`src/rtl/spi_target.sv`:
```
// SPI mode 0 target: oversampled sck/ss_n/mosi on the system clock, single transmit
// buffer with bypass on frame start, and one-cycle rx_valid per completed frame.
module spi_target #(
    parameter int DATA_WIDTH  = 8,
    parameter int SYNC_STAGES = 2
) (
    input  logic                  clk,
    input  logic                  nrst,
    input  logic                  sck,
    input  logic                  ss_n,
    input  logic                  mosi,
    output logic                  miso,
    output logic                  miso_oe,
    input  logic [DATA_WIDTH-1:0] tx_data,
    input  logic                  tx_wr,
    output logic                  tx_ready,
    output logic [DATA_WIDTH-1:0] rx_data,
    output logic                  rx_valid,
    output logic                  tx_underrun,
    output logic                  busy
);

    localparam int CNT_W = $clog2(DATA_WIDTH);
    localparam logic [CNT_W-1:0] LAST_BIT = CNT_W'(DATA_WIDTH - 1);

    typedef enum logic {
        IDLE,
        ACTIVE
    } state_t;

    state_t state, state_nxt;

    logic [SYNC_STAGES-1:0] sck_sync, ss_sync, mosi_sync;
    logic                   sck_d, ss_d;
    logic [SYNC_STAGES:0]   settle;

    logic                   sck_s, ss_s, mosi_s, edges_ok;
    logic                   sck_rise, sck_fall, ss_fall, ss_rise;

    logic [DATA_WIDTH-1:0]  tx_sr, tx_buf, rx_sr, rx_next;
    logic                   tx_full;
    logic [CNT_W-1:0]       bit_cnt;
    logic                   load, wr_accept, underrun_set;

    // Synchronizers reset to the bus idle levels; the settle chain masks the edges that
    // appear while the chains fill after reset, so a select held low is not mistaken for a fall.
    always_ff @(posedge clk or negedge nrst) begin
        if (!nrst) begin
            sck_sync  <= '0;
            ss_sync   <= '1;
            mosi_sync <= '0;
            sck_d     <= 1'b0;
            ss_d      <= 1'b1;
            settle    <= '0;
        end else begin
            sck_sync[0]  <= sck;
            ss_sync[0]   <= ss_n;
            mosi_sync[0] <= mosi;
            for (int i = 1; i < SYNC_STAGES; i++) begin
                sck_sync[i]  <= sck_sync[i-1];
                ss_sync[i]   <= ss_sync[i-1];
                mosi_sync[i] <= mosi_sync[i-1];
            end
            sck_d  <= sck_sync[SYNC_STAGES-1];
            ss_d   <= ss_sync[SYNC_STAGES-1];
            settle <= {settle[SYNC_STAGES-1:0], 1'b1};
        end
    end

    assign sck_s    = sck_sync[SYNC_STAGES-1];
    assign ss_s     = ss_sync[SYNC_STAGES-1];
    assign mosi_s   = mosi_sync[SYNC_STAGES-1];
    assign edges_ok = settle[SYNC_STAGES];
    assign sck_rise = edges_ok &  sck_s & ~sck_d;
    assign sck_fall = edges_ok & ~sck_s &  sck_d;
    assign ss_fall  = edges_ok & ~ss_s  &  ss_d;
    assign ss_rise  = edges_ok &  ss_s  & ~ss_d;

    always_ff @(posedge clk or negedge nrst) begin
        if (!nrst) begin
            state <= IDLE;
        end else begin
            state <= state_nxt;
        end
    end

    always_comb begin
        state_nxt = state;
        case (state)
            IDLE:    if (ss_fall) state_nxt = ACTIVE;
            ACTIVE:  if (ss_rise) state_nxt = IDLE;
            default: state_nxt = IDLE;
        endcase
    end

    always_comb begin
        busy    = 1'b0;
        miso_oe = 1'b0;
        miso    = 1'b0;
        if (state == ACTIVE) begin
            busy    = 1'b1;
            miso_oe = 1'b1;
            miso    = tx_sr[DATA_WIDTH-1];
        end
    end

    // A load happens at frame start and on the falling sck edge that closes each frame.
    assign load         = ((state == IDLE) && ss_fall) ||
                          ((state == ACTIVE) && !ss_rise && sck_fall && (bit_cnt == '0));
    assign wr_accept    = tx_wr && !tx_full;
    assign underrun_set = load && !tx_full && !tx_wr;
    assign tx_ready     = ~tx_full;
    assign rx_next      = {rx_sr[DATA_WIDTH-2:0], mosi_s};

    always_ff @(posedge clk or negedge nrst) begin
        if (!nrst) begin
            tx_sr       <= '0;
            tx_buf      <= '0;
            tx_full     <= 1'b0;
            tx_underrun <= 1'b0;
        end else begin
            if (load) begin
                if (tx_full) begin
                    tx_sr <= tx_buf;
                end else if (tx_wr) begin
                    tx_sr <= tx_data;
                end else begin
                    tx_sr <= '1;
                end
            end else if ((state == ACTIVE) && sck_fall) begin
                tx_sr <= {tx_sr[DATA_WIDTH-2:0], 1'b0};
            end

            // A write that coincides with an empty-buffer load goes straight to the shifter.
            if (load && tx_full) begin
                tx_full <= 1'b0;
            end else if (wr_accept && !load) begin
                tx_full <= 1'b1;
                tx_buf  <= tx_data;
            end

            if (underrun_set) begin
                tx_underrun <= 1'b1;
            end else if (wr_accept) begin
                tx_underrun <= 1'b0;
            end
        end
    end

    always_ff @(posedge clk or negedge nrst) begin
        if (!nrst) begin
            rx_sr    <= '0;
            rx_data  <= '0;
            rx_valid <= 1'b0;
            bit_cnt  <= '0;
        end else begin
            rx_valid <= 1'b0;
            if (state == ACTIVE) begin
                if (ss_rise) begin
                    bit_cnt <= '0;
                    rx_sr   <= '0;
                end else if (sck_rise) begin
                    rx_sr <= rx_next;
                    if (bit_cnt == LAST_BIT) begin
                        bit_cnt  <= '0;
                        rx_data  <= rx_next;
                        rx_valid <= 1'b1;
                    end else begin
                        bit_cnt <= bit_cnt + CNT_W'(1);
                    end
                end
            end else if (ss_fall) begin
                bit_cnt <= '0;
                rx_sr   <= '0;
            end
        end
    end

endmodule

```
`config.mk`:
```
export PLATFORM = ihp-sg13g2
export DESIGN_NAME = spi_target
export DESIGN_NICKNAME = d
export VERILOG_FILES = /design/src/rtl/spi_target.sv
export SDC_FILE = /design/constraint.sdc
export NUM_CORES = 1
export LEC_CHECK = 0
export ABC_AREA = 0
export BUFFER_PORTS_ARGS = -buffer_cell sg13g2_buf_2
export CAP_MARGIN = 20
export CORE_MARGIN = 25
export CORE_UTILIZATION = 51
export DETAILED_ROUTE_END_ITERATION = 8
export GPL_ROUTABILITY_DRIVEN = 1
export HOLD_SLACK_MARGIN = 0.03
export PLACE_DENSITY_LB_ADDON = 0.2
export SYNTH_ARGS = -nofsm -noshare
export SYNTH_HDL_FRONTEND = slang
export SYNTH_SLANG_ARGS = --single-unit
```
`constraint.sdc`:
```
create_clock -name clk -period 1.2 [get_ports clk]
set_clock_uncertainty 0.05 [all_clocks]
set_input_delay 0.12 -clock clk [delete_from_list [all_inputs] [get_ports clk]]
set_output_delay 0.12 -clock clk [all_outputs]
set_load 0.05 [all_outputs]
```
`ihp-sg13g2_excerpts/config.mk`:
```
# From ihp-sg13g2/config.mk (excerpt)
# A value set with ?= is a default, which the design's own settings replace.
export DONT_USE_CELLS += \
sg13g2_lgcp_1 \
sg13g2_sighold \
sg13g2_slgcp_1 \
sg13g2_dfrbp_2
export IO_PLACER_V ?= Metal2
export IO_PLACER_H ?= Metal3
export MIN_ROUTING_LAYER    ?= Metal2
export MAX_ROUTING_LAYER    ?= Metal5
```
`ihp-sg13g2_excerpts/tech.lef`:
```
# From ihp-sg13g2/lef/sg13g2_tech.lef (excerpt)
LAYER Metal1
  TYPE ROUTING ;
  DIRECTION HORIZONTAL ;
  PITCH 0.42 ;
  WIDTH 0.16 ;
END Metal1
LAYER Metal2
  TYPE ROUTING ;
  DIRECTION VERTICAL ;
  PITCH 0.48 ;
  WIDTH 0.20 ;
END Metal2
LAYER Metal3
  TYPE ROUTING ;
  DIRECTION HORIZONTAL ;
  PITCH 0.42 ;
  WIDTH 0.20 ;
END Metal3
LAYER Metal4
  TYPE ROUTING ;
  DIRECTION VERTICAL ;
  PITCH 0.48 ;
  WIDTH 0.20 ;
END Metal4
LAYER Metal5
  TYPE ROUTING ;
  DIRECTION HORIZONTAL ;
  PITCH 0.42 ;
  WIDTH 0.20 ;
END Metal5
# From ihp-sg13g2/lef/sg13g2_stdcell.lef (excerpt)
SITE CoreSite
  CLASS CORE ;
  SIZE 0.48 BY 3.78 ;
END CoreSite
```
`ihp-sg13g2_excerpts/setRC.tcl`:
```
# From ihp-sg13g2/setRC.tcl (excerpt)
# kohm/um and pF/um, for estimates until the routed wires are extracted.
set_layer_rc -layer Metal2 -resistance 2.53519E-03 -capacitance 1.69121E-04
set_layer_rc -layer Metal3 -resistance 1.54329E-03 -capacitance 1.82832E-04
set_layer_rc -layer Metal4 -resistance 6.31424E-04 -capacitance 1.66454E-04
set_layer_rc -layer Metal5 -resistance 6.84051E-04 -capacitance 8.57431E-05
set_wire_rc -signal -resistance 2.07259E-03 -capacitance 1.73072E-04
set_wire_rc -clock -resistance 2.48603E-03 -capacitance 1.44812E-04
```
`ihp-sg13g2_excerpts/cells.lib`:
```
/* Parts of the Liberty data used for synthesis and timing (excerpt, values as in the source). It
   holds, for a selection of cell families, the type with the most instances after synthesis of run
   1. It also covers part of the worst setup path after synthesis of run 1. Delay tables are given
   for some arcs of that path. Everything else is left out. */
/* ihp-sg13g2/lib/sg13g2_stdcell_typ_1p20V_25C.lib */
library (sg13g2_stdcell_typ_1p20V_25C) {
  delay_model : table_lookup;
  capacitive_load_unit (1,pf);
  leakage_power_unit : "1pW";
  time_unit : "1ns";
  voltage_unit : "1V";
  nom_temperature : 25;
  nom_voltage : 1.2;
  operating_conditions (sg13g2_stdcell_typ_1p20V_25C) {
    process : 1;
    temperature : 25;
    voltage : 1.2;
  }
  lu_table_template (TIMING_DELAY_7x7ds1) {
    variable_1 : input_net_transition;
    variable_2 : total_output_net_capacitance;
  }
  cell (sg13g2_buf_8) {
    area : 23.5872;
    pin (X) {
      direction : "output";
      function : "A";
      timing () {
        related_pin : "A";
        timing_sense : positive_unate;
        timing_type : combinational;
        cell_fall (TIMING_DELAY_7x7ds1) {
          index_1 ("0.0186, 0.0966, 0.174, 0.3294, 0.6408, 1.263, 2.5074");
          index_2 ("0.001, 0.1872, 0.312, 0.5184, 0.864, 1.44, 2.4");
          values ( \
            "0.0630408, 0.128584, 0.164302, 0.222447, 0.319423, 0.480942, 0.749679", \
            "0.100198, 0.166951, 0.202729, 0.260967, 0.357986, 0.519298, 0.787991", \
            "0.124937, 0.193854, 0.229647, 0.287936, 0.384826, 0.546217, 0.814808", \
            "0.160674, 0.234479, 0.270332, 0.328381, 0.425315, 0.58644, 0.855168", \
            "0.209615, 0.292884, 0.329405, 0.386781, 0.483137, 0.643491, 0.912004", \
            "0.270826, 0.368124, 0.405768, 0.465241, 0.5607, 0.720198, 0.98756", \
            "0.347584, 0.465706, 0.509064, 0.569767, 0.666411, 0.82741, 1.09411" \
          );
        }
      }
    }
    pin (A) {
      direction : "input";
      capacitance : 0.00856578;
      rise_capacitance : 0.00870885;
      fall_capacitance : 0.00842272;
    }
  }
  cell (sg13g2_dfrbpq_1) {
    area : 48.9888;
    cell_leakage_power : 510.516;
    pin (Q) {
      direction : "output";
      function : "IQ";
    }
    pin (CLK) {
      direction : "input";
      capacitance : 0.00276968;
      rise_capacitance : 0.00296935;
      fall_capacitance : 0.00253673;
    }
    pin (D) {
      direction : "input";
      capacitance : 0.00141962;
      rise_capacitance : 0.00140953;
      fall_capacitance : 0.00142972;
    }
    pin (RESET_B) {
      direction : "input";
      capacitance : 0.00508666;
      rise_capacitance : 0.00509659;
      fall_capacitance : 0.00507838;
    }
    ff (IQ,IQN) {
      clear : "RESET_B'";
      clocked_on : "CLK";
      next_state : "D";
    }
  }
  cell (sg13g2_inv_1) {
    area : 5.4432;
    cell_leakage_power : 63.0032;
    pin (Y) {
      direction : "output";
      function : "!(A)";
      timing () {
        related_pin : "A";
        timing_sense : negative_unate;
        timing_type : combinational;
        cell_fall (TIMING_DELAY_7x7ds1) {
          index_1 ("0.0186, 0.0966, 0.174, 0.3294, 0.6408, 1.263, 2.5074");
          index_2 ("0.001, 0.0234, 0.039, 0.0648, 0.108, 0.18, 0.3");
          values ( \
            "0.0198838, 0.0721482, 0.106608, 0.163526, 0.258838, 0.417664, 0.68239", \
            "0.0396842, 0.11785, 0.155482, 0.21366, 0.309006, 0.467732, 0.732414", \
            "0.0504068, 0.151895, 0.196172, 0.259858, 0.357974, 0.517016, 0.781368", \
            "0.0639681, 0.20284, 0.259958, 0.33725, 0.447722, 0.613551, 0.87889", \
            "0.0825663, 0.278092, 0.355484, 0.457674, 0.59548, 0.788178, 1.07181", \
            "0.10692, 0.382434, 0.493138, 0.633677, 0.820791, 1.06594, 1.40599", \
            "0.138582, 0.518518, 0.678865, 0.883179, 1.1421, 1.4823, 1.92415" \
          );
        }
      }
    }
    pin (A) {
      direction : "input";
      capacitance : 0.00286745;
      rise_capacitance : 0.0029192;
      fall_capacitance : 0.00281571;
    }
  }
  cell (sg13g2_mux2_1) {
    area : 18.144;
    cell_leakage_power : 246.339;
    pin (X) {
      direction : "output";
      function : "(!S*A0)+(S*A1)";
    }
    pin (A0) {
      direction : "input";
      capacitance : 0.00278055;
      rise_capacitance : 0.00282301;
      fall_capacitance : 0.00273808;
    }
    pin (A1) {
      direction : "input";
      capacitance : 0.00288461;
      rise_capacitance : 0.0029269;
      fall_capacitance : 0.00284232;
    }
    pin (S) {
      direction : "input";
      capacitance : 0.00505031;
      rise_capacitance : 0.00509659;
      fall_capacitance : 0.00500403;
    }
  }
  cell (sg13g2_nand2_1) {
    area : 7.2576;
    cell_leakage_power : 81.2456;
    pin (Y) {
      direction : "output";
      function : "!(A*B)";
    }
    pin (A) {
      direction : "input";
      capacitance : 0.00288593;
      rise_capacitance : 0.00292764;
      fall_capacitance : 0.00284422;
    }
    pin (B) {
      direction : "input";
      capacitance : 0.00297812;
      rise_capacitance : 0.00309603;
      fall_capacitance : 0.0028602;
    }
  }
  cell (sg13g2_nand4_1) {
    area : 10.8864;
    pin (Y) {
      direction : "output";
      function : "!(A*B*C*D)";
      timing () {
        related_pin : "B";
        timing_sense : negative_unate;
        timing_type : combinational;
        cell_rise (TIMING_DELAY_7x7ds1) {
          index_1 ("0.0186, 0.0966, 0.174, 0.3294, 0.6408, 1.263, 2.5074");
          index_2 ("0.001, 0.0234, 0.039, 0.0648, 0.108, 0.18, 0.3");
          values ( \
            "0.0312434, 0.0946567, 0.137975, 0.210129, 0.329152, 0.528686, 0.860693", \
            "0.059887, 0.138172, 0.182566, 0.254297, 0.374038, 0.57377, 0.905449", \
            "0.0758231, 0.173476, 0.222421, 0.296577, 0.416669, 0.615867, 0.947887", \
            "0.0962333, 0.228698, 0.289446, 0.3749, 0.502147, 0.703886, 1.03609", \
            "0.121581, 0.309181, 0.391028, 0.501839, 0.654373, 0.874783, 1.21514", \
            "0.147528, 0.412491, 0.529128, 0.678987, 0.884307, 1.15649, 1.54115", \
            "0.16614, 0.536214, 0.705146, 0.924847, 1.20701, 1.57712, 2.06782" \
          );
        }
      }
    }
    pin (A) {
      direction : "input";
      capacitance : 0.00287103;
      rise_capacitance : 0.00290247;
      fall_capacitance : 0.00283958;
    }
    pin (B) {
      direction : "input";
      capacitance : 0.00301034;
      rise_capacitance : 0.00310698;
      fall_capacitance : 0.00291369;
    }
    pin (C) {
      direction : "input";
      capacitance : 0.00302907;
      rise_capacitance : 0.00313842;
      fall_capacitance : 0.00291972;
    }
    pin (D) {
      direction : "input";
      capacitance : 0.00299934;
      rise_capacitance : 0.00312127;
      fall_capacitance : 0.00287742;
    }
  }
  cell (sg13g2_o21ai_1) {
    area : 9.072;
    cell_leakage_power : 126.64;
    pin (Y) {
      direction : "output";
      function : "!((A1+A2)*B1)";
    }
    pin (A1) {
      direction : "input";
      capacitance : 0.00337155;
      rise_capacitance : 0.00346418;
      fall_capacitance : 0.00327892;
    }
    pin (A2) {
      direction : "input";
      capacitance : 0.0033406;
      rise_capacitance : 0.00352754;
      fall_capacitance : 0.00315366;
    }
    pin (B1) {
      direction : "input";
      capacitance : 0.00320963;
      rise_capacitance : 0.00329962;
      fall_capacitance : 0.00311964;
    }
  }
}
```
Word level (Yosys, flattened, before mapping):

Cells that the tools add are included.

* register bits after elaboration: 49
* bits of input ports: 14
* word-level logic and storage cells: 83

* $add $sub $neg: 1
* equal/unequal tests: 2
* muxes and demuxes: 26
* bitwise gates (word level): 16
* reductions and logical operators: 23

Operators by type and width (number)
* two-way mux 8 bit: 4
* two-way mux 7 bit: 4
* two-way mux 3 bit: 5
* two-way mux 1 bit: 12
* logical AND 1 bit: 10
* bitwise AND 1 bit: 8
* inverter 1 bit: 8
* nonzero test 2 bit: 4
* logical NOT 1 bit: 4
* AND reduction 2 bit: 2
* AND reduction 4 bit: 1
* adder 3 x 1 -> 3 bit (second input constant): 1
* == test 3 bit (second input constant): 1
* logical NOT 3 bit: 1
* != test 3 x 1 -> 1 bit (second input constant): 1
* case mux 1 bit (2 select lines): 1
* logical OR 1 bit: 1

Depth between registers and ports, before layout:

Gate-level depths: netlist of run 1.

* depth after elaboration: 11
* mapped depth: 7

Worst setup path before layout of run 1:

Ideal clock, no wire load.

* path type: register to register
* start point: register state
* end point: register tx_buf[0]
* library setup time: 118 ps
* arrival: 1149 ps
* required time: 1032 ps
* path slack: -117 ps
* stages on the path, launching flop included: 8
* path buffers: 2
* clock period less this slack: 1317 ps
* cell sequence: dfrbpq_1 inv_1 nand4_1 buf_1 o21ai_1 or2_1 buf_8 mux2_1

* word-level cells in the longest chain between the ends: 7
* elaborated cells between the ends (all ways): 11
* classes of those cells: bitwise (2); reduce/logical (9)

RTL lines
* start: declaration: line 31 `state_t state, state_nxt;`
* start signal: assignment: line 83 `state <= state_nxt;`
* logical AND 1 bit (3 in a row): line 109 `((state == ACTIVE) && !ss_rise && sck_fall && (bit_cnt == '0));`
* logical OR 1 bit (*): line 108 `assign load = ((state == IDLE) && ss_fall) ||`
* logical NOT 1 bit or logical AND 1 bit (tied branches): line 137, 135
* logical AND 1 bit or inverter 1 bit (tied branches)
* AND reduction 2 bit (no source line) (*)
* end signal: assignment: line 139 `tx_buf <= tx_data;`
* end: declaration: line 40 `logic [DATA_WIDTH-1:0] tx_sr, tx_buf, rx_sr, rx_next;`

Every way passes the cells marked *; elsewhere a longest branch is shown, timed or not.
A chain may end at the register's enable or synchronous reset.

Worst setup path after layout of run 1:

* start point: register state
* end point: register tx_buf[2]

Same word-level chain as after synthesis.

Cells and area after synthesis of run 1, for the excerpt's cell types:

Cells by type
* dfrbpq_1: number 49, total area 2400.5 sq um
* inv_1: number 23, total area 125.2 sq um
* mux2_1: number 17, total area 308.4 sq um
* o21ai_1: number 11, total area 99.8 sq um
* nand2_1: number 11, total area 79.8 sq um
* nand4_1: number 3, total area 32.7 sq um
* buf_8: number 1, total area 23.6 sq um
* other types (19): number 71, total area 771.0 sq um
* all cells: number 186, total area 3841.0 sq um

Cell delays on the worst setup path before layout of run 1:

Ideal clock, no wire load.

* path type: register to register
* clock arrival at the launching flip-flop: 0.0000 ns

Arc by arc
* dfrbpq_1: pins CLK -> Q, transitions rise -> rise, slew at the input 0.0000 ns, output load 0.0749 pF, arc delay 0.3556 ns
* inv_1: pins A -> Y, transitions rise -> fall, slew at the input 0.3094 ns, output load 0.0083 pF, arc delay 0.1057 ns
* nand4_1: pins B -> Y, transitions fall -> rise, slew at the input 0.0798 ns, output load 0.0023 pF, arc delay 0.0581 ns
* buf_1: pins A -> X, transitions rise -> rise, slew at the input 0.0407 ns, output load 0.0299 pF, arc delay 0.1432 ns
* o21ai_1: pins B1 -> Y, transitions rise -> fall, slew at the input 0.1300 ns, output load 0.0139 pF, arc delay 0.1273 ns
* or2_1: pins A -> X, transitions fall -> fall, slew at the input 0.1067 ns, output load 0.0084 pF, arc delay 0.1465 ns
* buf_8: pins A -> X, transitions fall -> fall, slew at the input 0.0466 ns, output load 0.0400 pF, arc delay 0.0902 ns
* mux2_1: pins S -> X, transitions fall -> rise, slew at the input 0.0313 ns, output load 0.0014 pF, arc delay 0.1222 ns

* arrival: 1.1488 ns
* required time: 1.0322 ns
* path slack: -0.1166 ns

==> impl_summary.txt, run 1 <==
----------------------------------------------------
[Run status]
  Outcome ... finished clean

[GRT]
  Antenna violations before repair ... 0
  Largest net degree at the start of global routing ... 9
  First-pass GRT wire length ... 9700 um
  Gr usage total ... 0.0473
  Remaining Overflow, GRT ... 0
  Number of global-route vias before repair ... 1573

[STA]
  Number of pins with negative max-slew slack in the final report ... 0
  Slew at the pin closest to its max-slew limit ... 0.226 ns
  Share of the clock period used by the worst path ... 0.948
  Minimum setup slack in the final design ... 0.0623 ns
  Max transition margin ... 0.910
  Number of max-fanout violations in the final report ... 0
  Fin. Hold Viols ... 0
  Final setup violation count ... 0
  Max Freq ... 0.879 GHz
  Minimum period implied by the final worst setup slack ... 1.14 ns

[Critical path]
  Highest-delay cell along the critical path ... sg13g2_dfrbpq_2
  Critical path peak fanout ... 8
  Arrival time of data at the critical path endpoint ... 1.21 ns
  Worst path required time ... 1.27 ns
  Capturing element type of the critical path ... register
  Setup crit start kind ... register
  Setup Crit Path Kind ... register to register
  Maximum cell stage delay along the critical path ... 0.21 ns
  CP Cell Sequence ... inv_1 > nand4_1 > o21ai_1 > or2_1 > buf_8 > mux2_1

[Floorplan]
  I/O pin count ... 28
  Well tap count ... 0
  Die height ... 137 um
  Die X-Extent ... 137 um
  Initial core utilization ... 0.538
  Standard-cell row count ... 22
  Die area ... 18700 um2
  Core ar. ... 7150 um2

[Job]
  Number of maximum-capacitance constraint violations ... 0

[Pwr]
  P_leak ... 0.191 uW
  Portion of total power attributed to combinational logic ... 0.168
  Internal portion of total power ... 3300 uW
  Largest voltage drop on the vdd net ... 6.28 mV
  Share of total power in sequential cells ... 0.671
  Pwr dens ... 900 nW/um2
  Relative contribution of the clock network to total power ... 0.161
  Switch Pwr ... 802 uW
  Proportion of total power due to net switching ... 0.195

[Synthesis]
  Synthesized cell area ... 3840 um2
  Number of distinct library cells after synthesis ... 26
  Synthesized flop and latch total ... 49
  Share of the synthesized area in the top cell type ... 0.625
  Mean area per synthesized cell ... 20.7 um2
  Post-synth net total ... 200
  Sequential area share after synthesis ... 0.625
  Cell accounting for the most synthesized area ... sg13g2_dfrbpq_1
  Most frequently used flop master after synthesis ... sg13g2_dfrbpq_1
  Most common cell in the synthesized netlist ... sg13g2_dfrbpq_1
  Number of instances in the synthesized netlist ... 186
  Top cell types by occurrence after synthesis ... sg13g2_dfrbpq_1 (49), sg13g2_inv_1 (23), sg13g2_mux2_1 (17)
  Warnings, synthesis ... 1
  Leading cell types by total area after synthesis ... sg13g2_dfrbpq_1 (62%), sg13g2_mux2_1 (8.0%), sg13g2_mux2_2 (3.6%)

[Final layout]
  Fraction of final layout cells sized beyond drive strength 1 ... 0.252
  Cell area after layout ... 4560 um2
  Sequential Area ... 2410 um2
  Layout-stage area growth over the synthesis result ... 18.7%
  Antenna diode count ... 0
  Footprint of the multi-input gates ... 1230 um2
  Fill cell total of the finished layout ... 351
  Number of nets in the layout ... 259

[Placed design]
  Routability-driven placement congestion ratio ... 0.477
  Number of I/O port buffers ... 27
  Placement-stage worst setup slack ... -0.00990 ns
  Placed wire-length estimate after detailed placement ... 4450 um
  Instance area after placement ... 4170 um2

[Worst hold path]
  Hold/Removal Path Class ... input pin to register

[Detailed routing]
  Number of detailed-routing iterations run before antenna repair ... 4
  Mean routed wirelength per cell ... 24.6 um
  Total wire length ... 6160 um
  Vias per cell ... 5.83
  Antenna-violating nets left ... 0
  Starting DRT DRC Count ... 109
  Number of remaining DRC errors ... 0
  Vias after detailed routing ... 1458

[Clocking]
  Maximum level of the CTS H-tree ... 3
  Number of buffers inserted during clock tree synthesis ... 9
  Maximum clock insertion buffer count ... 2
  Worst skew pair latency ... 0.23 ns
  # clock sinks ... 49
  Clock transition time at the flip-flop clock pins of the worst setup and hold paths ... 0.05 ns
  Root buffer cell ... sg13g2_buf_4
  CTS tree ... built

----------------------------------------------------
==> worst paths after layout <==
check / startpoint / to / cells after the start / slack [ns]
max in group asynchronous: nrst / rx_sr[4]$_DFFE_PN0P_ / 2 / 0.72
worst max-delay path: state$_DFF_PN0_ / tx_buf[2]$_DFFE_PN0P_ / 6 / 0.06
min in group asynchronous: nrst / mosi_sync[0]$_DFF_PN0_ / 1 / 0.09
worst min-delay path: tx_wr / tx_full$_DFFE_PN0P_ / 3 / 0.05
worst max register to register: state$_DFF_PN0_ / tx_buf[2]$_DFFE_PN0P_ / 6 / 0.06
worst min register to register: settle[0]$_DFF_PN0_ / settle[1]$_DFF_PN0_ / 0 / 0.14
==> power groups by stage <==
stage / sequential [uW] / clock, uW / combinational (uW)
floorplan: 2780 / 0 / 464
global placement: 2770 / 0 / 634
detailed placement: 2780 / 0 / 654
CTS: 2750 / 675 / 668
global route: 2770 / 747 / 764
finish: 2760 / 659 / 689
==> placed cells by master, fill, tap and decap left out, drive strengths merged, types with 5 or more instances in the layout <==
cell          n
a21oi         9
buf          56
a221oi        7
or2           8
o21ai        11
dlygate4sd3  10
nand2b        5
nor2b         8
mux2         24
dfrbpq       49
nand2        12
inv          30
==> cell families after synthesis <==
logic type / Yosys count / synth area share
simple gates: 51 / 0.122
flops: 49 / 0.625
buf+inv: 32 / 0.0553
compound gates: 29 / 0.0793
mux: 24 / 0.117
other cells: 1 / 0.00189
==> repair_timing <==
action	4_1_cts	5_1_grt
gates resized for setup	0	12
pin swaps	1	5
setup buffers	1	2
hold buffers	4	6
setup endpoints to repair	2	22
endpoints found under the hold margin	4	6
==> registers in the layout (all words and copies together), names as in the netlist, 2 cells and up <==
name       flops
rx_data        8
tx_buf         8
tx_sr          8
rx_sr          7
bit_cnt        3
settle         3
mosi_sync      2
sck_sync       2
ss_sync        2
==> final cells by class <==
| class | count | area share |
|---|---|---|
| clock buffer | 9 | 0.0287 |
| clock inverter | 7 | 0.00836 |
| inverter | 23 | 0.0275 |
| multi-input combinational | 104 | 0.270 |
| sequential | 49 | 0.529 |
| tie | 1 | 0.00159 |
| timing repair buffer | 57 | 0.136 |
==> through the flow <==
stage / power, uW / hold WS (ns) / TNS [ns] / std cells / util
6_report: 4100 / 0.0491 / 0 / 250 / 0.638
5_1_grt: 4290 / 0.0408 / -0.181 / 250 / 0.638
4_1_cts: 4090 / 0.0302 / 0 / 242 / 0.617
3_5_place_dp: 3440 / 0.134 / -0.00990 / 221 / 0.583
3_3_place_gp: 3400 / 0.135 / 0 / 221 / 0.583
2_1_floorplan: 3240 / 0.102 / 0 / 186 / -
==> metal layers <==
layer / GRT usage / vias to the layer above / wire length [um]
Metal5: 0 / - / 0
Metal4: 0 / 0 / 107
Metal3: 0.0770 / 22 / 2770
Metal2: 0.117 / 652 / 3280
Metal1: - / 784 / -
==> worst max-delay path: cells and delay by family, from the launching register on <==
| kind | cells | cell delay (ns) |
|---|---|---|
| AO/OA/AOI/OAI | 1 | 0.11 |
| buffers and inverters | 2 | 0.17 |
| flip-flops | 1 | 0.21 |
| multiplexers | 1 | 0.17 |
| AND/OR/NAND/NOR | 2 | 0.32 |
(Power assumes the default switching activity.)
==> run 2: changes to the inputs <==
Settings changed: ABC_AREA 0 to 1.
==> impl_summary.txt, run 2 <==
----------------------------------------------------
[Final layout]
  Footprint of the multi-input gates ... 1200 um2 (-2.1%)
  Largest regs ... rx_data: 8 flops, tx_buf: 8 flops, tx_sr: 8 flops
  Non-Filler Instances ... 297 (+19%)
  Cell area after layout ... 4570 um2 (+0.36%)
  Fraction of final layout cells sized beyond drive strength 1 ... 0.195 (-0.0567)
  Antenna diode count ... 0 (unchanged)
  Sequential Area ... 2400 um2 (-0.30%)
  Most frequent standard cell in the layout excluding fill and tap cells ... sg13g2_nand2_1
  Fill cell total of the finished layout ... 364 (+3.7%)
  Most frequent cells in the layout ... sg13g2_nand2_1 (60), sg13g2_dfrbpq_1 (48), sg13g2_buf_2 (33)
  Number of nets in the layout ... 306 (+18%)
  Layout-stage area growth over the synthesis result ... 18.6% (about the same)

[Placed design]
  Number of I/O port buffers ... 27 (unchanged)
  Instance area after placement ... 4180 um2 (+0.26%)
  Routability-driven placement congestion ratio ... 0.482 (+1.0%)
  DP Cell Count ... 267 (+21%)
  Placed wire-length estimate after detailed placement ... 4420 um (-0.65%)

[Detailed routing]
  Number of detailed-routing iterations run before antenna repair ... 4 (unchanged)
  Starting DRT DRC Count ... 80 (-27%)
  Routed length on Metal4 ... 87 um (-19%)
  Routed length on Metal3 ... 2620 um (-5.5%)
  Detailed-routing wirelength on Metal2 ... 3150 um (-3.8%)
  Vias after detailed routing ... 1613 (+11%)
  Total wire length ... 5860 um (-4.8%)
  Antenna-violating nets left ... 0 (unchanged)
  Vias per cell ... 5.43 (-6.9%)
  Number of remaining DRC errors ... 0 (unchanged)
  Mean routed wirelength per cell ... 19.7 um (-20%)

[Run status]
  Outcome ... finished clean

[Pwr]
  P_leak ... 0.187 uW (-2.1%)
  Switch Pwr ... 843 uW (+5.2%)
  Share of total power in sequential cells ... 0.692 (+0.021)
  Relative contribution of the clock network to total power ... 0.157 (-0.004)
  Internal portion of total power ... 3220 uW (-2.3%)
  Total power ... 4070 uW (-0.88%)
  Portion of total power attributed to combinational logic ... 0.152 (-0.016)
  Largest voltage drop on the vdd net ... 7.66 mV (+22%)
  Proportion of total power due to net switching ... 0.207 (+0.0119)
  Pwr dens ... 889 nW/um2 (-1.2%)

[STA]
  Slew at the pin closest to its max-slew limit ... 0.218 ns (-0.00769 ns)
  Max Freq ... 0.879 GHz (about the same)
  Unrepaired setup endpoints after global routing ... yes
  Minimum period implied by the final worst setup slack ... 1.14 ns (-0.0000350 ns)
  Number of max-fanout violations in the final report ... 0 (unchanged)
  Max transition margin ... 0.913 (+0.00307)
  Share of the clock period used by the worst path ... 0.948 (about the same)
  Fin. Hold Viols ... 0 (unchanged)
  Number of pins with negative max-slew slack in the final report ... 0 (unchanged)
  Final setup TNS ... 0 ns (unchanged)
  Final setup violation count ... 0 (unchanged)

[Clocking]
  Maximum level of the CTS H-tree ... 3 (unchanged)
  Maximum clock insertion buffer count ... 2 (unchanged)
  Worst skew pair latency ... 0.22 ns (about the same)
  Clock transition time at the flip-flop clock pins of the worst setup and hold paths ... 0.05 ns (about the same)
  # clock sinks ... 49 (unchanged)
  CTS tree ... built
  Number of buffers inserted during clock tree synthesis ... 9 (unchanged)
  Root buffer cell ... sg13g2_buf_4

[GRT]
  Number of global-route vias before repair ... 1693 (+7.6%)
  Gr usage total ... 0.0447 (-0.00255)
  Remaining Overflow, GRT ... 0 (unchanged)
  First-pass GRT wire length ... 9840 um (+1.4%)
  Antenna violations before repair ... 0 (unchanged)
  Largest net degree at the start of global routing ... 9 (unchanged)

[Critical path]
  Maximum cell stage delay along the critical path ... 0.21 ns (about the same)
  Bufs and invs on worst path ... 1 (-1)
  Critical path peak fanout ... 6 (-2)
  Cell family with the largest share of critical-path delay ... simple AND/OR/NAND/NOR gates
  Setup crit start kind ... register
  Setup Crit Path Kind ... register to register
  Startpoint of the worst-slack reg-to-reg timing path ... bit_cnt[0]$_DFFE_PN0P_
  Highest-delay cell along the critical path ... sg13g2_dfrbpq_1
  Capturing element type of the critical path ... register
  Arrival time of data at the critical path endpoint ... 1.20 ns (about the same)
  Critical path origin ... bit_cnt[0]$_DFFE_PN0P_
  Worst path required time ... 1.26 ns (about the same)
  CP Cell Sequence ... nor3_1 > nand3_1 > nand2_2 > buf_1 > nand3_1 > nand2_1 > nand2_1

[Synthesis]
  Cell accounting for the most synthesized area ... sg13g2_dfrbpq_1
  Most common cell in the synthesized netlist ... sg13g2_nand2_1
  Leading cell types by total area after synthesis ... sg13g2_dfrbpq_1 (62%), sg13g2_nand2_1 (12%), sg13g2_o21ai_1 (5.6%)
  Synthesized flop and latch total ... 49 (unchanged)
  Number of instances in the synthesized netlist ... 226 (+22%)
  Synthesized cell area ... 3860 um2 (+0.43%)
  Warnings, synthesis ... 1 (unchanged)
  Top cell types by occurrence after synthesis ... sg13g2_nand2_1 (62), sg13g2_dfrbpq_1 (49), sg13g2_inv_1 (24), sg13g2_o21ai_1 (24), sg13g2_nand3_1 (17)
  Post-synth net total ... 240 (+20%)
  Most frequently used flop master after synthesis ... sg13g2_dfrbpq_1
  Number of distinct library cells after synthesis ... 23 (-12%)
  Share of the synthesized area in the top cell type ... 0.622 (-0.00265)
  Mean area per synthesized cell ... 17.1 um2 (-17%)
  Sequential area share after synthesis ... 0.622 (-0.00265)

[Worst hold path]
  Hold/Removal Path Class ... input pin to asynchronous set/reset pin

[Floorplan]
  Die X-Extent ... 137 um (+0.14%)
  Core ar. ... 7190 um2 (+0.56%)
  Initial core utilization ... 0.537 (-0.000714)
  I/O pin count ... 28 (unchanged)
  Die height ... 137 um (+0.14%)
  Die area ... 18800 um2 (+0.27%)
  Well tap count ... 0 (unchanged)
  Standard-cell row count ... 22 (unchanged)

[Job]
  Number of maximum-capacitance constraint violations ... 0 (unchanged)

----------------------------------------------------
-- run 2: path summary, 6_finish.rpt --
check                                          to  slack [ns]  cells past startpoint
setup / recovery             tx_sr[7]$_DFFE_PN0P_        0.06                      7
hold / removal             mosi_sync[0]$_DFF_PN0_        0.10                      1
setup reg to reg             tx_sr[7]$_DFFE_PN0P_        0.06                      7
hold reg to reg               settle[2]$_DFF_PN0_        0.14                      0
max in group asynchronous     settle[1]$_DFF_PN0_        0.68                      3
min in group clk              settle[2]$_DFF_PN0_        0.14                      0
-- run 2: kinds of logic after synthesis --
| family | count (synthesis) | share of synthesized area |
|---|---|---|
| buffers and inverters | 35 | 0.0659 |
| DFF | 49 | 0.622 |
| AOI/OAI and AO/OA | 32 | 0.0757 |
| other | 1 | 0.00188 |
| and+or+nand+nor | 109 | 0.234 |
-- run 2: power groups by stage --
stage / registers [uW] / clock network [uW] / logic, uW
finish: 2810 / 637 / 617
global route: 2840 / 726 / 704
CTS: 2810 / 670 / 612
detailed placement: 2840 / 0 / 589
global placement: 2830 / 0 / 579
floorplan: 2850 / 0 / 392
-- run 2: final cells by class --
class / count / share of cell area
clock inverters: 7 / 0.00833
multi-input cells: 141 / 0.263
clock buffers: 9 / 0.0286
inverters: 28 / 0.0349
repair buffers: 62 / 0.138
tie cells: 1 / 0.00159
flip-flops and latches: 49 / 0.525
-- run 2: what timing repair did --
action | 4_1_cts | 5_1_grt
endpoints found under the hold margin | 12 | 0
hold buffers | 12 | 0
resized for setup | 0 | 5
endpoints found under the setup margin | 0 | 21
setup buffers | 0 | 2
-- run 2: layer usage --
layer / share of wire / vias to the layer above / GRT usage
Metal5: 0 / - / 0
Metal4: 0.015 / 0 / 0
Metal3: 0.45 / 19 / 0.0735
Metal2: 0.54 / 697 / 0.109
Metal1: - / 897 / -
-- run 2: metrics by stage --
step	util	hold slack, ns	setup WS, ns
2_1_floorplan	-	0.102	0.0551
3_3_place_gp	0.582	0.135	0.115
3_5_place_dp	0.582	0.136	0.0607
4_1_cts	0.632	0.0950	0.0460
5_1_grt	0.637	0.0883	-0.0243
6_report	0.637	0.100	0.0624
==> run 3: changes to the inputs <==
Settings changed: MAX_ROUTING_LAYER from default to Metal4.
==> impl_summary.txt, run 3 (synthesis gave the netlist of run 2 again) <==
----------------------------------------------------
[Run status]
  Outcome ... finished clean

[Detailed routing]
  Total wire length ... 5840 um (-0.32%)
  Number of remaining DRC errors ... 0 (unchanged)
  Mean routed wirelength per cell ... 19.7 um (-0.32%)
  Antenna-violating nets left ... 0 (unchanged)
  Routed length on Metal3 ... 2630 um (+0.27%)
  Number of detailed-routing iterations run before antenna repair ... 4 (unchanged)
  Starting DRT DRC Count ... 87 (+8.8%)
  Routed length on Metal4 ... 88 um (+1.1%)
  Vias per cell ... 5.39 (-0.68%)
  Detailed-routing wirelength on Metal2 ... 3130 um (-0.82%)
  Vias after detailed routing ... 1602 (-0.68%)

[Floorplan]
  Well tap count ... 0 (unchanged)
  Standard-cell row count ... 22 (unchanged)
  Core ar. ... 7190 um2 (unchanged)
  Initial core utilization ... 0.537 (unchanged)
  Die X-Extent ... 137 um (unchanged)
  Die height ... 137 um (unchanged)
  Die area ... 18800 um2 (unchanged)
  I/O pin count ... 28 (unchanged)

[GRT]
  First-pass GRT wire length ... 9850 um (+0.14%)
  Gr usage total ... 0.0617 (+0.0170)
  Remaining Overflow, GRT ... 0 (unchanged)
  Antenna violations before repair ... 0 (unchanged)
  Largest net degree at the start of global routing ... 9 (unchanged)
  Number of global-route vias before repair ... 1702 (+0.53%)

[STA]
  Number of pins with negative max-slew slack in the final report ... 0 (unchanged)
  Slew at the pin closest to its max-slew limit ... 0.222 ns (+0.00432 ns)
  Fin. Hold Viols ... 0 (unchanged)
  Max transition margin ... 0.911 (-0.00172)
  Unrepaired setup endpoints after global routing ... yes
  Number of max-fanout violations in the final report ... 0 (unchanged)
  Max Freq ... 0.894 GHz (+1.7%)
  Share of the clock period used by the worst path ... 0.932 (-0.0157)
  Minimum period implied by the final worst setup slack ... 1.12 ns (-0.0188 ns)
  Final setup violation count ... 0 (unchanged)

[Worst hold path]
  Hold/Removal Path Class ... input pin to asynchronous set/reset pin

[Placed design]
  Instance area after placement ... 4180 um2 (unchanged)
  Routability-driven placement congestion ratio ... 0.592 (+23%)
  Number of I/O port buffers ... 27 (unchanged)
  Placed wire-length estimate after detailed placement ... 4420 um (unchanged)

[Pwr]
  Largest voltage drop on the vdd net ... 7.66 mV (about the same)
  P_leak ... 0.188 uW (+0.28%)
  Pwr dens ... 890 nW/um2 (about the same)
  Proportion of total power due to net switching ... 0.207 (-0.000699)
  Relative contribution of the clock network to total power ... 0.157 (about the same)
  Internal portion of total power ... 3220 uW (about the same)
  Switch Pwr ... 839 uW (-0.49%)
  Share of total power in sequential cells ... 0.693 (about the same)
  Portion of total power attributed to combinational logic ... 0.151 (about the same)

[Critical path]
  Capture instance of the worst register-to-register path ... tx_sr[7]$_DFFE_PN0P_
  Minimum setup slack among reg-to-reg paths ... 0.08 ns (+0.02 ns)
  Setup Crit Path Kind ... register to register
  Critical path peak fanout ... 6 (unchanged)
  Setup crit start kind ... register
  Startpoint of the worst-slack reg-to-reg timing path ... bit_cnt[0]$_DFFE_PN0P_
  Arrival time of data at the critical path endpoint ... 1.18 ns (-0.02 ns)
  Capturing element type of the critical path ... register
  Depth of the most critical reg-to-reg path ... 7 (unchanged)
  Worst path required time ... 1.26 ns (about the same)

[Final layout]
  Largest regs ... rx_data: 8 flops, tx_buf: 8 flops, tx_sr: 8 flops
  Fill cell total of the finished layout ... 365 (+0.27%)
  Most frequent standard cell in the layout excluding fill and tap cells ... sg13g2_nand2_1
  Number of nets in the layout ... 306 (unchanged)
  Layout-stage area growth over the synthesis result ... 18.3%
  Most frequent cells in the layout ... sg13g2_nand2_1 (61), sg13g2_dfrbpq_1 (48), sg13g2_buf_2 (34)
  Fraction of final layout cells sized beyond drive strength 1 ... 0.192 (-0.00337)
  Antenna diode count ... 0 (unchanged)
  Cell area after layout ... 4570 um2 (-0.20%)
  Post-layout util ... 0.635 (-0.00126)

[Job]
  Number of maximum-capacitance constraint violations ... 0 (unchanged)

[Clocking]
  CTS tree ... built
  Number of buffers inserted during clock tree synthesis ... 9 (unchanged)
  Clock transition time at the flip-flop clock pins of the worst setup and hold paths ... 0.05 ns (about the same)
  Maximum level of the CTS H-tree ... 3 (unchanged)
  # clock sinks ... 49 (unchanged)
  Root buffer cell ... sg13g2_buf_4
  Maximum clock insertion buffer count ... 2 (unchanged)
  Worst skew pair latency ... 0.22 ns (about the same)

----------------------------------------------------
run 3: timing repair:
action | 4_1_cts | 5_1_grt
setup endpoints to repair | 0 | 20
setup buffers | 0 | 2
hold buffers | 12 | 0
resized for setup | 0 | 3
endpoints found under the hold margin | 12 | 0
run 3: critical path: stages (launching register included):
cell and delay [ns]:
sg13g2_dfrbpq_1 0.21, sg13g2_nor3_1 0.17, sg13g2_nand3_1 0.13, sg13g2_nand2_2 0.09, sg13g2_buf_1 0.15, sg13g2_nand3_1 0.11
sg13g2_nand2_1 0.06, sg13g2_nand2_1 0.04
run 3: worst max-delay path by stage:
stage	start	endpoint	slack (ns)
global placement	settle[2]$_DFF_PN0_	tx_buf[0]$_DFFE_PN0P_	0.12
finish	bit_cnt[0]$_DFFE_PN0P_	tx_sr[7]$_DFFE_PN0P_	0.08
detailed placement	settle[2]$_DFF_PN0_	tx_buf[6]$_DFFE_PN0P_	0.06
CTS	settle[2]$_DFF_PN0_	tx_buf[6]$_DFFE_PN0P_	0.05
global route	ss_sync[1]$_DFF_PN1_	rx_data[1]$_DFFE_PN0P_	-0.03
floorplan	state$_DFF_PN0_	tx_buf[0]$_DFFE_PN0P_	0.06
run 3: power by group through the flow:
stage / combinational (uW) / sequential [uW] / clock, uW
after floorplan: 392 / 2850 / 0
after global placement: 579 / 2830 / 0
after detailed placement: 589 / 2840 / 0
after CTS: 612 / 2810 / 670
after global routing: 702 / 2840 / 725
final: 613 / 2810 / 636
run 3: routing by layer:
metal   share of wire  track usage
Metal2           0.54        0.108
Metal3           0.45       0.0741
Metal4          0.015            0
Metal5              0            -
run 3: cell type report:
cell class,instances,area (um2),area share
Multi-Input combinational cell,141,1200,0.263
Clock buffer,9,131,0.0286
Tie cell,1,7.26,0.00159
Clock inverter,7,38.1,0.00835
Inverter,28,160,0.0350
Timing Repair Buffer,62,628,0.138
Sequential cell,49,2400,0.526
run 3: through the flow:
step	TNS, ns	power (uW)	instances	hold slack, ns	worst slack, ns
finish	0	4060	297	0.0993	0.0812
global route	-0.144	4270	297	0.0897	-0.0343
CTS	0	4090	295	0.0950	0.0460
detailed placement	0	3430	267	0.136	0.0607
global placement	0	3410	267	0.135	0.115
floorplan	0	3240	226	0.102	0.0551
